===== config.mk =====
export PLATFORM = ihp-sg13g2
export DESIGN_NAME = spi_master
export DESIGN_NICKNAME = d
export VERILOG_FILES = /design/src/rtl/spi_master.sv
export SDC_FILE = /design/constraint.sdc
export NUM_CORES = 1
export LEC_CHECK = 0
export ABC_AREA = 1
export BUFFER_PORTS_ARGS = -buffer_cell sg13g2_buf_2
export CELL_PAD_IN_SITES_DETAIL_PLACEMENT = 1
export CELL_PAD_IN_SITES_GLOBAL_PLACEMENT = 1
export CORE_ASPECT_RATIO = 1.2
export CORE_MARGIN = 25
export CORE_UTILIZATION = 49
export CTS_BUF_LIST = sg13g2_buf_4 sg13g2_buf_8
export CTS_CLUSTER_DIAMETER = 100
export DETAILED_ROUTE_END_ITERATION = 10
export PLACE_DENSITY = 0.95
export REMOVE_ABC_BUFFERS = 1
export SLEW_MARGIN = 10
export SYNTH_ARGS = -nofsm -noshare
export SYNTH_HDL_FRONTEND = slang
export SYNTH_SLANG_ARGS = --single-unit

===== constraint.sdc =====
create_clock -name clk -period 2.1 [get_ports clk]
set_input_delay 0.315 -clock clk [delete_from_list [all_inputs] [get_ports clk]]
set_output_delay 0.315 -clock clk [all_outputs]
set_load 0.02 [all_outputs]

===== src/rtl/spi_master.sv =====
// Mode-0 SPI master: one WIDTH-bit full-duplex transfer per accepted start, sclk half-period CLK_DIV clk.
// Define SPI_MASTER_LSB_FIRST_EN for LSB-first shifting in both directions; MSB-first otherwise.
module spi_master #(
    parameter int WIDTH   = 8,
    parameter int CLK_DIV = 4
) (
    input  logic             clk,
    input  logic             reset,
    input  logic             start,
    input  logic [WIDTH-1:0] txData,
    output logic             busy,
    output logic             done,
    output logic [WIDTH-1:0] rxData,
    output logic             sclk,
    output logic             cs,
    output logic             mosi,
    input  logic             miso
);
    localparam int DIV_W = $clog2(CLK_DIV);
    localparam int BIT_W = $clog2(WIDTH);

    typedef enum logic [2:0] {
        S_IDLE, S_LEAD, S_HIGH, S_LOW, S_TRAIL, S_DONE
    } state_e;

    state_e           state_q, state_d;
    logic [DIV_W-1:0] div_q, div_d;
    logic [BIT_W-1:0] bit_q, bit_d;
    logic [WIDTH-1:0] tx_q, tx_d;
    logic [WIDTH-1:0] rx_q, rx_d;
    logic [WIDTH-1:0] rx_data_q, rx_data_d;
    logic             sclk_q, sclk_d;
    logic             cs_q, cs_d;
    logic             busy_q, busy_d;
    logic             done_q, done_d;

    logic             phase_end;
    logic [WIDTH-1:0] tx_shift;
    logic [WIDTH-1:0] rx_insert;

    // mosi is taken straight from the shift register end, so clearing tx_q forces the line low.
`ifdef SPI_MASTER_LSB_FIRST_EN
    assign mosi      = tx_q[0];
    assign tx_shift  = {1'b0, tx_q[WIDTH-1:1]};
    assign rx_insert = {miso, rx_q[WIDTH-1:1]};
`else
    assign mosi      = tx_q[WIDTH-1];
    assign tx_shift  = {tx_q[WIDTH-2:0], 1'b0};
    assign rx_insert = {rx_q[WIDTH-2:0], miso};
`endif

    assign phase_end = (div_q == DIV_W'(CLK_DIV - 1));

    always_comb begin
        // NOTE: every signal written here gets a default first, so no path can infer a latch.
        state_d   = state_q;
        div_d     = div_q;
        bit_d     = bit_q;
        tx_d      = tx_q;
        rx_d      = rx_q;
        rx_data_d = rx_data_q;
        sclk_d    = sclk_q;
        cs_d      = cs_q;
        busy_d    = busy_q;
        done_d    = 1'b0;

        if (state_q != S_IDLE && state_q != S_DONE) begin
            div_d = phase_end ? '0 : div_q + 1'b1;
        end

        case (state_q)
            S_IDLE: begin
                if (start) begin
                    tx_d    = txData;
                    rx_d    = '0;
                    bit_d   = '0;
                    div_d   = '0;
                    cs_d    = 1'b0;
                    busy_d  = 1'b1;
                    state_d = S_LEAD;
                end
            end
            S_LEAD, S_LOW: begin
                if (phase_end) begin
                    sclk_d  = 1'b1;
                    rx_d    = rx_insert;
                    state_d = S_HIGH;
                end
            end
            S_HIGH: begin
                if (phase_end) begin
                    sclk_d = 1'b0;
                    if (bit_q == BIT_W'(WIDTH - 1)) begin
                        state_d = S_TRAIL;
                    end else begin
                        bit_d   = bit_q + 1'b1;
                        tx_d    = tx_shift;
                        state_d = S_LOW;
                    end
                end
            end
            S_TRAIL: begin
                if (phase_end) begin
                    cs_d      = 1'b1;
                    tx_d      = '0;
                    rx_data_d = rx_q;
                    done_d    = 1'b1;
                    busy_d    = 1'b0;
                    state_d   = S_DONE;
                end
            end
            S_DONE:  state_d = S_IDLE;
            default: state_d = S_IDLE;
        endcase
    end

    // NOTE: sequential state uses non-blocking assignments so every register sees pre-edge values.
    always_ff @(posedge clk or posedge reset) begin
        if (reset) begin
            state_q   <= S_IDLE;
            div_q     <= '0;
            bit_q     <= '0;
            tx_q      <= '0;
            rx_q      <= '0;
            rx_data_q <= '0;
            sclk_q    <= 1'b0;
            cs_q      <= 1'b1;
            busy_q    <= 1'b0;
            done_q    <= 1'b0;
        end else begin
            state_q   <= state_d;
            div_q     <= div_d;
            bit_q     <= bit_d;
            tx_q      <= tx_d;
            rx_q      <= rx_d;
            rx_data_q <= rx_data_d;
            sclk_q    <= sclk_d;
            cs_q      <= cs_d;
            busy_q    <= busy_d;
            done_q    <= done_d;
        end
    end

    assign busy   = busy_q;
    assign done   = done_q;
    assign rxData = rx_data_q;
    assign sclk   = sclk_q;
    assign cs     = cs_q;

endmodule

# == Word-level counts from Yosys, hierarchy flattened ==
# Cells that the tools add are included.
# op_classes
addsub,2
mul,0
div,0
magnitude_cmp,0
eq_ne,12
n_shift,0
muxes,31
bitwise,0
n_reduce_logical,16
# ops
cell,count
$mux W8,6
$mux W3,8
$pmux W8 S3,1
$pmux W8 S2,1
$pmux W3 S4,1
$ne A2 B2 Y1 const B,5
$reduce_and A3 Y1,3
$mux W2,4
$reduce_and A4 Y1,2
$reduce_bool A2 Y1,4
$eq A3 B2 Y1 const B,2
$eq A3 B3 Y1 const B,2
$mux W1,6
$pmux W1 S2,3
$pmux W3 S2,1
$reduce_bool A3 Y1,2
$reduce_and A5 Y1,1
$add A3 B1 Y3 const B,1
$eq A3 B1 Y1 const B,1
$logic_not A3 Y1,1
$ne A3 B3 Y1 const B,1
$add A2 B1 Y2 const B,1
$eq A2 B2 Y1 const B,1
$reduce_and A2 Y1,1
other kinds (2),2
# word_totals
ff_bits,36
latch_bits,0
ramBits,0
mem_bits_ro,0
output_inout_bits,13
n_memories,0

# == Logic depth before layout (Yosys ltp) ==
# Gate-level depths: netlist of the first run.
# depth
ltp_word,5
ltp_mapped,9
depth_no_buf,7

# == Worst setup path after synthesis of the first run ==
# No wires, ideal clock.
# synth_path
kind,reg2reg
startpoint,reg state_q[0]
endpoint,reg tx_q[7]
t_arrival_ns,0.807
required_time_ns,1.981
setup_slack_ns,1.174
path_stages_with_launch,9
path_cell_list,dfrbpq_1 nor2_2 nand2_2 nand2_2 nand2_1 nand3_1 buf_4 nand2_1 nand2_1
# synth_between
elab_chain_cells,3
word_cells_on_any_way,10
classes_between,6 x eq/ne; 1 x mux; 3 x reduce/logical
# synth_rtl
item,line_no,text
"start, declared",26,"state_e state_q, state_d;"
"start signal, assigned",131,state_q <= state_d;
"$eq A3 B2 Y1, or another cell as far along",71,case (state_q)
$ne A2 B2 Y1 (no line) or $reduce_bool A3 Y1 (tied branches),-,
$reduce_and A5 Y1 (no line),-,
"end signal, assigned",134,tx_q <= tx_d;
"end, declared",29,"logic [WIDTH-1:0] tx_q, tx_d;"
# Parallel ways exist; a longest one is shown, timed or not.
# A chain may end at the register's enable or synchronous reset.

# == Final worst setup path of the first run ==
# layout_path
startpoint,reg state_q[2]
endpoint,reg tx_q[3]
# Same word-level chain as after synthesis.

==> results of run 1 <==
worst max-delay path, cell delays in order, from the launching register on:
cell and delay, ns:
dfrbpq_1 0.23, inv_2 0.10, nand3_1 0.29, nand2_2 0.10
nand2_1 0.08, nand3_1 0.09, buf_1 0.15, nand2_1 0.07
nand2_1 0.04
sequential cells by signal, summed over array words and instances, names as in the netlist:
register	count
bit_q	3
done	1
cs	1
div_q	2
state_q	3
sclk	1
rxData	8
tx_q	8
busy	1
rx_q	8
layer usage:
layer,vias to the layer above,part of all wire,global-route usage
Metal5,-,0,0
Metal1,733,-,-
Metal2,608,0.57,0.130
Metal3,15,0.42,0.0748
Metal4,0,0.011,0
worst max-delay path by stage:
| stage | cells after the start | to | startpoint |
|---|---|---|---|
| finish | 8 | tx_q[3] | state_q[2] |
| floorplan | 1 | bit_q[0] | reset |
| global placement | 4 | bit_q[2] | reset |
| detailed placement | 8 | tx_q[3] | state_q[2] |
| CTS | 8 | tx_q[3] | state_q[2] |
| global route | 8 | tx_q[2] | state_q[2] |
placed cells by master, fill, tap and decap left out, drive strengths merged:
| cell | netlist | routed |
|---|---|---|
| o21ai | 13 | 13 |
| dfrbpq | 36 | 36 |
| nor2b | 2 | 2 |
| nand2 | 54 | 54 |
| xor2 | 1 | 1 |
| nor3 | 2 | 2 |
| nor2 | 14 | 14 |
| nand2b | 3 | 3 |
| inv | 22 | 26 |
| nand3 | 23 | 23 |
| a22oi | 1 | 1 |
| buf | 4 | 44 |
| and2 | 1 | 1 |
| a21o | 1 | 1 |
| a21oi | 15 | 15 |
power by group through the flow:
stage / registers, mW / logic (mW) / clock network, mW
6_report: 1.26 / 0.516 / 0.305
5_1_grt: 1.28 / 0.591 / 0.341
4_1_cts: 1.26 / 0.520 / 0.316
3_5_place_dp: 1.27 / 0.518 / 0
3_3_place_gp: 1.26 / 0.492 / 0
2_1_floorplan: 1.25 / 0.362 / 0
stage by stage:
| stage | cell area (um2) | cells | hold slack, ns | utilization | worst slack (ns) |
|---|---|---|---|---|---|
| after floorplan | 2990 | 188 | 0.262 | - | 0.952 |
| after global placement | 3290 | 223 | 0.275 | 0.557 | 0.928 |
| after detailed placement | 3290 | 223 | 0.280 | 0.557 | 0.857 |
| after CTS | 3440 | 236 | 0.272 | 0.582 | 0.843 |
| after global routing | 3440 | 236 | 0.264 | 0.582 | 0.675 |
| final | 3440 | 236 | 0.282 | 0.582 | 0.840 |
final cells by class:
cell class	count	area, um2	area share
Multi-Input combinational cell	130	1100	0.321
Clock buffer	9	131	0.0380
Inverter	22	122	0.0353
Sequential cell	36	1760	0.513
Timing Repair Buffer	35	299	0.0870
Clock inverter	4	21.8	0.00633
logic make-up after synthesis:
family / synth area share
AO/OA/AOI/OAI: 0.0930
XOR/XNOR: 0.00477
buffers and inverters: 0.0578
flip-flops: 0.580
AND/OR/NAND/NOR: 0.265
==> reports/results.tsv, run 1 <==
metric	value	unit
status	completed	
die area	16600	um2
worst hold path type	in2reg	
Tmin final	1.26	ns
Flop pwr share	0.605	
I/O Buffers	24	
area of the core	5910	um2
largest area contributor in the netlist	dfrbpq_1	
worst reg2reg endpoint	tx_q[3]	
vias in the first global route	1444	
Seq cells post-synth	36	
share of cells above drive strength 1	0.182	
endpoints failing hold	0	
post-DR wirelength/cell	22.9	um
worst path required time	2.19	ns
dominant cells by area after synthesis	dfrbpq_1, nand2_1, nand3_1	
setup tns final	0	ns
count leader, synth	nand2_1	
RSZ-0062 raised after global routing	false	
Mapped Area	3040	um2
cell count after synthesis	192	
Synthesis Warnings	1	
PwrDens	604	nW/um2
Nets	246	
Tot Pwr	2.08	mW
Avg Inst Size Synth	15.8	um2
largest net degree at the start of global routing	9	
Die Wd	122	um
synth cell count leaders	nand2_1, dfrbpq_1, nand3_1	
crit path max fanout	8	
Core Rows	22	
routability-driven placement congestion ratio	0.481	
Arr. time, crit path	1.35	ns
Clock Latency Late Sink	0.21	ns
Metal2 wire length	3.06	mm
Hold Path Cell Cnt	3	
Root Driver	buf_4	
R2R Path Start	state_q[2]	
Filler cells	416	
Initial DRC Count	63	
overall routing resource usage	0.0495	
endpoint class of the critical path	flop	
CTS tree	done	
cts hold-fix bufs	0	
Slew Limit Headroom	0.878	
Final ANT Viol Nets	0	
Hold Path End	rx_q[0]	
Clk network pwr share	0.147	
Max Clk Rate	0.794	GHz
IO Pins	25	
CTS Buffer Depth	2	
leakage	143	nW
Reg clk slew, reported paths	0.04	ns
Metal3 WL post-DR	2.29	mm
clk sinks	36	
Yosys top cell area share	0.580	
vias per std cell	5.75	
pins over their slew limit	0	
final WL	5.41	mm
post-cts resize count	0	
ys flop type	dfrbpq_1	
FF-to-FF path depth	8	
max-fanout violation count	0	
Inserted Clock Buffers	9	
clock skew	0.00349	ns
worst setup path category	reg2reg	
vias post-DR	1356	
setup bufs post-CTS	0	
WL Metal4	62	um
Pre-Repair DR Iteration Count	4	
CTS H-tree depth	3	
min-delay src	miso	
internal power	1.52	mW
grt ovf	0	
combinational share of power	0.248	
post-detail-place hpwl	4.41	mm
# DRC	0	
ant diodes	0	
Final period util	0.600	
total of max-cap violations	0	
initial antenna violation count	0	
Die Span Y	136	um
Switching Share	0.270	
r2r setup slk	0.84	ns
Startpoint Class	flop	
worst-case vdd ir drop	3890	uV
Worst-Margin Slew	0.307	ns
Unique masters post-synth	24	
area grow syn2layout	13.1	%
Well Taps	0	
initial core utilization	0.515	
Sw Pwr	0.562	mW
sequential element share of the synthesized area	0.580	
first-pass GRT wire length	8.96	mm
final setup vio count	0	
(Power assumes the default switching activity.)
==> run 2: changes to the inputs <==
- CORE_UTILIZATION: 49 -> 46
- clock period: 2.1 -> 1.21 ns (I/O delays scaled with it)
==> run 2 against run 1 <==
Compared with the run above: final area increased by 1.4%; fmax rose by 17%; total power increased by 78%; worst setup slack worse by 0.71 ns; critical path type unchanged; sequential share of layout area decreased by 0.64 points; combinational power increased by 85%; count of clock-buffer cells in the layout is the same.
==> reports/results.tsv, run 2 (synthesis results as in run 1) <==
metric	value	unit
status	completed	
RSZ-0062 raised after global routing	false	
Core Rows	23	
CTS Buffer Depth	2	
Die Wd	124	um
grt ovf	0	
setup tns final	0	ns
combinational share of power	0.259	
overall routing resource usage	0.0487	
Initial DRC Count	63	
internal power	2.66	mW
Root Driver	buf_4	
clock skew	0.00281	ns
die area	17300	um2
CTS tree	done	
final WL	5.81	mm
largest net degree at the start of global routing	9	
Final ANT Viol Nets	0	
area grow syn2layout	14.6	%
Hold Path End	rx_q[0]	
PwrDens	1060	nW/um2
Clk network pwr share	0.149	
CTS H-tree depth	3	
share of cells above drive strength 1	0.203	
IO Pins	25	
worst setup path category	reg2reg	
Hold Path Cell Cnt	3	
area of the core	6380	um2
Placed Cells	228	
GRT Metal2 Usage	0.135	
Final period util	0.891	
setup bufs post-CTS	0	
routability-driven placement congestion ratio	0.490	
pins over their slew limit	0	
Reg clk slew, reported paths	0.04	ns
Startpoint Class	flop	
Metal3 Use GR	0.0681	
worst path required time	1.30	ns
vias per std cell	5.66	
min-delay src	miso	
Flop pwr share	0.592	
Min Hold Slack	0.135	ns
clk sinks	36	
Nets	251	
commonest non-fill, non-tap cell in the layout	nand2_1	
# DRC	0	
R2R Path Start	state_q[1]	
Metal4 Usage GRT	0	
I/O Buffers	24	
FF-to-FF path depth	8	
ant diodes	0	
total of max-cap violations	0	
r2r setup slk	0.13	ns
Slew Limit Headroom	0.911	
Sw Pwr	1.03	mW
Die Span Y	139	um
Clock Latency Late Sink	0.22	ns
initial core utilization	0.477	
max-fanout violation count	0	
vias in the first global route	1459	
endpoint class of the critical path	flop	
Arr. time, crit path	1.17	ns
leakage	172	nW
post-DR wirelength/cell	24.1	um
Cell Chain, Critical Path	inv_1 > nor3_2 > buf_2 > buf_2 > nand2b_1 > nand2_1 > nand2_1 > o21ai_1	
Final Non-Filler Cells	241	
Pre-Repair DR Iteration Count	4	
post-detail-place hpwl	4.61	mm
endpoints failing hold	0	
Max Clk Rate	0.927	GHz
Tmin final	1.08	ns
worst path bufs/invs	3	
slowest stage cell, crit path	dfrbpq_2	
vias post-DR	1364	
crit path max fanout	8	
worst reg2reg endpoint	bit_q[1]	
first-pass GRT wire length	9.28	mm
initial antenna violation count	0	
Top Family by Delay on Critical Path	simple AND/OR/NAND/NOR gates	
Well Taps	0	
Most Used Layer, Global Route	Metal2	
commonest cells after routing, fill and taps aside	nand2_1, dfrbpq_1, buf_2	
Switching Share	0.278	
Worst-Margin Slew	0.223	ns
worst hold path type	in2reg	
worst-case vdd ir drop	9800	uV
Inserted Clock Buffers	9	
max incr delay on CP	0.21	ns
final setup vio count	0	
run 2: what timing repair did:
| action | CTS | global route |
|---|---|---|
| resized for setup | 0 | 3 |
| setup endpoints to repair | 0 | 8 |
| hold buffers | 0 | 0 |
run 2: layout make-up:
type	count	area [um2]
flip-flops and latches	36	1770
fillers	454	2900
clock inverters	4	21.8
multi-input cells	130	1100
inverters	22	122
clock buffers	9	131
repair buffers	40	345
run 2: per-layer routing:
layer	vias to the layer above	wire [um]	part of all wire
Metal1	742	-	-
Metal2	614	3500	0.60
Metal3	8	2280	0.39
Metal4	0	23	0.0040
Metal5	-	0	0
run 2: worst register-to-register path, stage delays in order (launching register included):
cell	delay, ns
dfrbpq_2	0.21
inv_1	0.07
nor3_2	0.11
buf_2	0.13
buf_2	0.13
nand2b_1	0.11
nand2_1	0.09
nand2_1	0.06
o21ai_1	0.04
run 2: worst max-delay path by stage:
stage	from	cells past startpoint	slack (ns)	to
4_1_cts	state_q[1]	8	0.07	bit_q[1]
3_3_place_gp	state_q[1]	8	0.13	bit_q[0]
2_1_floorplan	state_q[1]	7	0.06	tx_q[0]
5_1_grt	state_q[1]	8	0.03	bit_q[1]
6_report	state_q[1]	8	0.13	bit_q[1]
3_5_place_dp	state_q[1]	8	0.08	bit_q[1]
run 2: power groups by stage:
stage	sequential (mW)	combinational (mW)	clock, mW
after floorplan	2.17	0.628	0
after global placement	2.18	0.902	0
after detailed placement	2.20	0.949	0
after CTS	2.18	0.947	0.567
after global routing	2.21	1.08	0.623
final	2.18	0.955	0.551
run 2: stage by stage:
stage / cell area, um2 / power, mW / utilization / setup WS [ns]
after detailed placement: 3330 / 3.15 / 0.521 / 0.0836
after CTS: 3480 / 3.70 / 0.545 / 0.0669
after global placement: 3330 / 3.09 / 0.521 / 0.127
after global routing: 3490 / 3.91 / 0.546 / 0.0340
after floorplan: 2990 / 2.80 / - / 0.0645
final: 3490 / 3.69 / 0.546 / 0.132
==> run 3: changes to the inputs <==
- ABC_AREA: 1 -> not set
- CORE_UTILIZATION: 46 -> 48
==> run 3 against run 2 <==
Compared with the run above: combinational power is 13% higher; final area is 2.0% higher; non-clock buffer count is 2 higher; area after synthesis is 4.5% higher; wire length is 5.7% higher; clock power is 0.9% higher; sequential cell count stayed put; cell count is 12% lower; clock skew is 0.0025 ns higher; via count is 2.1% lower; critical path type unchanged; critical endpoint is now tx_q[1]; largest cell class unchanged; largest power group unchanged.
==> reports/results.tsv, run 3 <==
metric	value	unit
combinational share of power	0.276	
Mapped Area	3180	um2
Inserted Clock Buffers	9	
endpoint class of the critical path	flop	
max incr delay on CP	0.27	ns
Switching Share	0.265	
largest area contributor in the netlist	dfrbpq_1	
grt ovf	0	
Core Rows	23	
Worst-Margin Slew	0.272	ns
count leader, synth	dfrbpq_1	
endpoints failing hold	0	
I/O Buffers	24	
status	completed	
compound-gate portion of the synthesized area	0.161	
area grow syn2layout	11.9	%
sequential element share of the synthesized area	0.555	
top sig layer	Metal4	
Well Taps	0	
Die Span Y	139	um
commonest cells after routing, fill and taps aside	dfrbpq_1, buf_2, mux2_1, o21ai_1, inv_1	
Arr. time, crit path	1.22	ns
worst path required time	1.31	ns
Nets	222	
Metal3 WL post-DR	2.31	mm
Initial DRC Count	136	
leakage	173	nW
Pre-Repair DR Iteration Count	4	
ys flop type	dfrbpq_1	
post-cts resize count	0	
Clk network pwr share	0.142	
total of max-cap violations	0	
R2R Path Start	state_q[1]	
ant diodes	0	
Unique masters post-synth	27	
Sw Pwr	1.04	mW
internal power	2.87	mW
IO Pins	25	
max-fanout violation count	0	
Synthesis Warnings	1	
# DRC	0	
final WL	6.14	mm
vias per std cell	6.30	
pins over their slew limit	0	
Yosys top cell area share	0.555	
die area	17300	um2
largest net degree at the start of global routing	9	
Root Driver	buf_4	
CTS H-tree depth	3	
Slew Limit Headroom	0.891	
synth cell count leaders	dfrbpq_1, mux2_1, o21ai_1	
Final period util	0.923	
Metal2 wire length	3.64	mm
initial antenna violation count	0	
CTS tree	done	
worst setup path category	reg2reg	
vias post-DR	1335	
Max Clk Rate	0.895	GHz
Cell Chain, Critical Path	buf_2 > nand4_1 > a21o_1 > buf_2 > mux2_1	
RSZ-0062 raised after global routing	false	
overall routing resource usage	0.0513	
setup bufs post-CTS	0	
Clock Latency Late Sink	0.22	ns
PwrDens	1100	nW/um2
setup tns final	0	ns
post-DR wirelength/cell	29.0	um
routability-driven placement congestion ratio	0.512	
min-delay src	miso	
final setup vio count	0	
crit path max fanout	8	
simple-gate portion of the synthesized area	0.122	
initial core utilization	0.498	
share of cells above drive strength 1	0.203	
worst hold path type	in2reg	
Startpoint Class	flop	
dominant cells by area after synthesis	dfrbpq_1, mux2_1, a21o_1	
Reg clk slew, reported paths	0.04	ns
WL Metal4	190	um
area of the core	6380	um2
CP startpoint	state_q[1]	
crit-path most repeated cell	buf_2	
worst-case vdd ir drop	10300	uV
cts hold-fix bufs	0	
Min Hold Slack	0.187	ns
Tmin final	1.12	ns
clock skew	0.00527	ns
post-detail-place hpwl	4.85	mm
CTS Buffer Depth	2	
Seq cells post-synth	36	
XOR/XNOR share of the synthesized area	0.00456	
Final ANT Viol Nets	0	
slowest stage cell, crit path	dfrbpq_1	
commonest non-fill, non-tap cell in the layout	dfrbpq_1	
clk sinks	36	
largest family of logic cells by synthesized area	compound AO/OA/AOI/OAI gates	
cell count after synthesis	167	
vias in the first global route	1467	
Avg Inst Size Synth	19.0	um2
Flop pwr share	0.582	
mux share of post-synthesis cell area	0.0970	
Die Wd	124	um
first-pass GRT wire length	9.70	mm
run 3: cell count changes in the layout (fill, tap and decap cells not counted), moves of 3 or more:
cell,before,now
a21o_1,1,13
a21oi_1,14,6
a22oi_1,1,10
and2_1,1,9
inv_1,25,14
mux2_1,0,17
nand2_1,52,12
nand2b_1,2,5
nand3_1,23,4
nor2_1,11,3
o21ai_1,13,17
run 3: layer usage:
layer | up-vias | GRT usage
Metal1 | 700 | -
Metal2 | 608 | 0.150
Metal3 | 27 | 0.0659
Metal4 | 0 | 0
Metal5 | - | 0
run 3: final timing paths:
path / end / cells after the start / slack [ns]
min: rx_q[0] / 3 / 0.19
min reg2reg: bit_q[2] / 2 / 0.32
min in group asynchronous: tx_q[7] / 2 / 0.20
max in group asynchronous: rxData[0] / 4 / 0.58
max: tx_q[1] / 5 / 0.09
max reg2reg: tx_q[1] / 5 / 0.09
run 3: logic make-up (layout without fill, tap and decap cells):
| kind of cell | count (synthesis) | in the layout |
|---|---|---|
| simple gates | 44 | 44 |
| compound gates | 48 | 48 |
| buf+inv | 21 | 66 |
| xor+xnor | 1 | 1 |
| flops | 36 | 36 |
| mux | 17 | 17 |
run 3: cell type report:
class | instances | area [um2]
Timing Repair Buffer | 42 | 359
Inverter | 11 | 61.7
Fill cell | 427 | 2830
Clock buffer | 9 | 131
Clock inverter | 4 | 21.8
Sequential cell | 36 | 1760
Multi-Input combinational cell | 110 | 1220
run 3: power by group through the flow:
stage / Combinational (mW) / Clock [mW] / Sequential [mW]
6_report: 1.08 / 0.556 / 2.28
5_1_grt: 1.19 / 0.619 / 2.31
4_1_cts: 1.06 / 0.571 / 2.27
3_5_place_dp: 1.06 / 0 / 2.29
3_3_place_gp: 0.980 / 0 / 2.27
2_1_floorplan: 0.728 / 0 / 2.27
run 3: worst max-delay path, delay by kind of cell, from the launching register on:
family                 cells  cell delay (ns)
buffers and inverters      2             0.30
DFF                        1             0.27
muxes                      1             0.16
AOI/OAI and AO/OA          1             0.14
and+or+nand+nor            1             0.12
run 3: through the flow:
step           total power, mW  setup WS, ns  instances  instance area, um2   util
5_1_grt                   4.12        0.0292        212                3560  0.557
3_3_place_gp              3.25         0.131        199                3400  0.532
6_report                  3.91        0.0930        212                3560  0.557
2_1_floorplan             3.00        0.0779        157                3050      -
4_1_cts                   3.91        0.0467        212                3550  0.556
3_5_place_dp              3.35        0.0628        199                3400  0.532
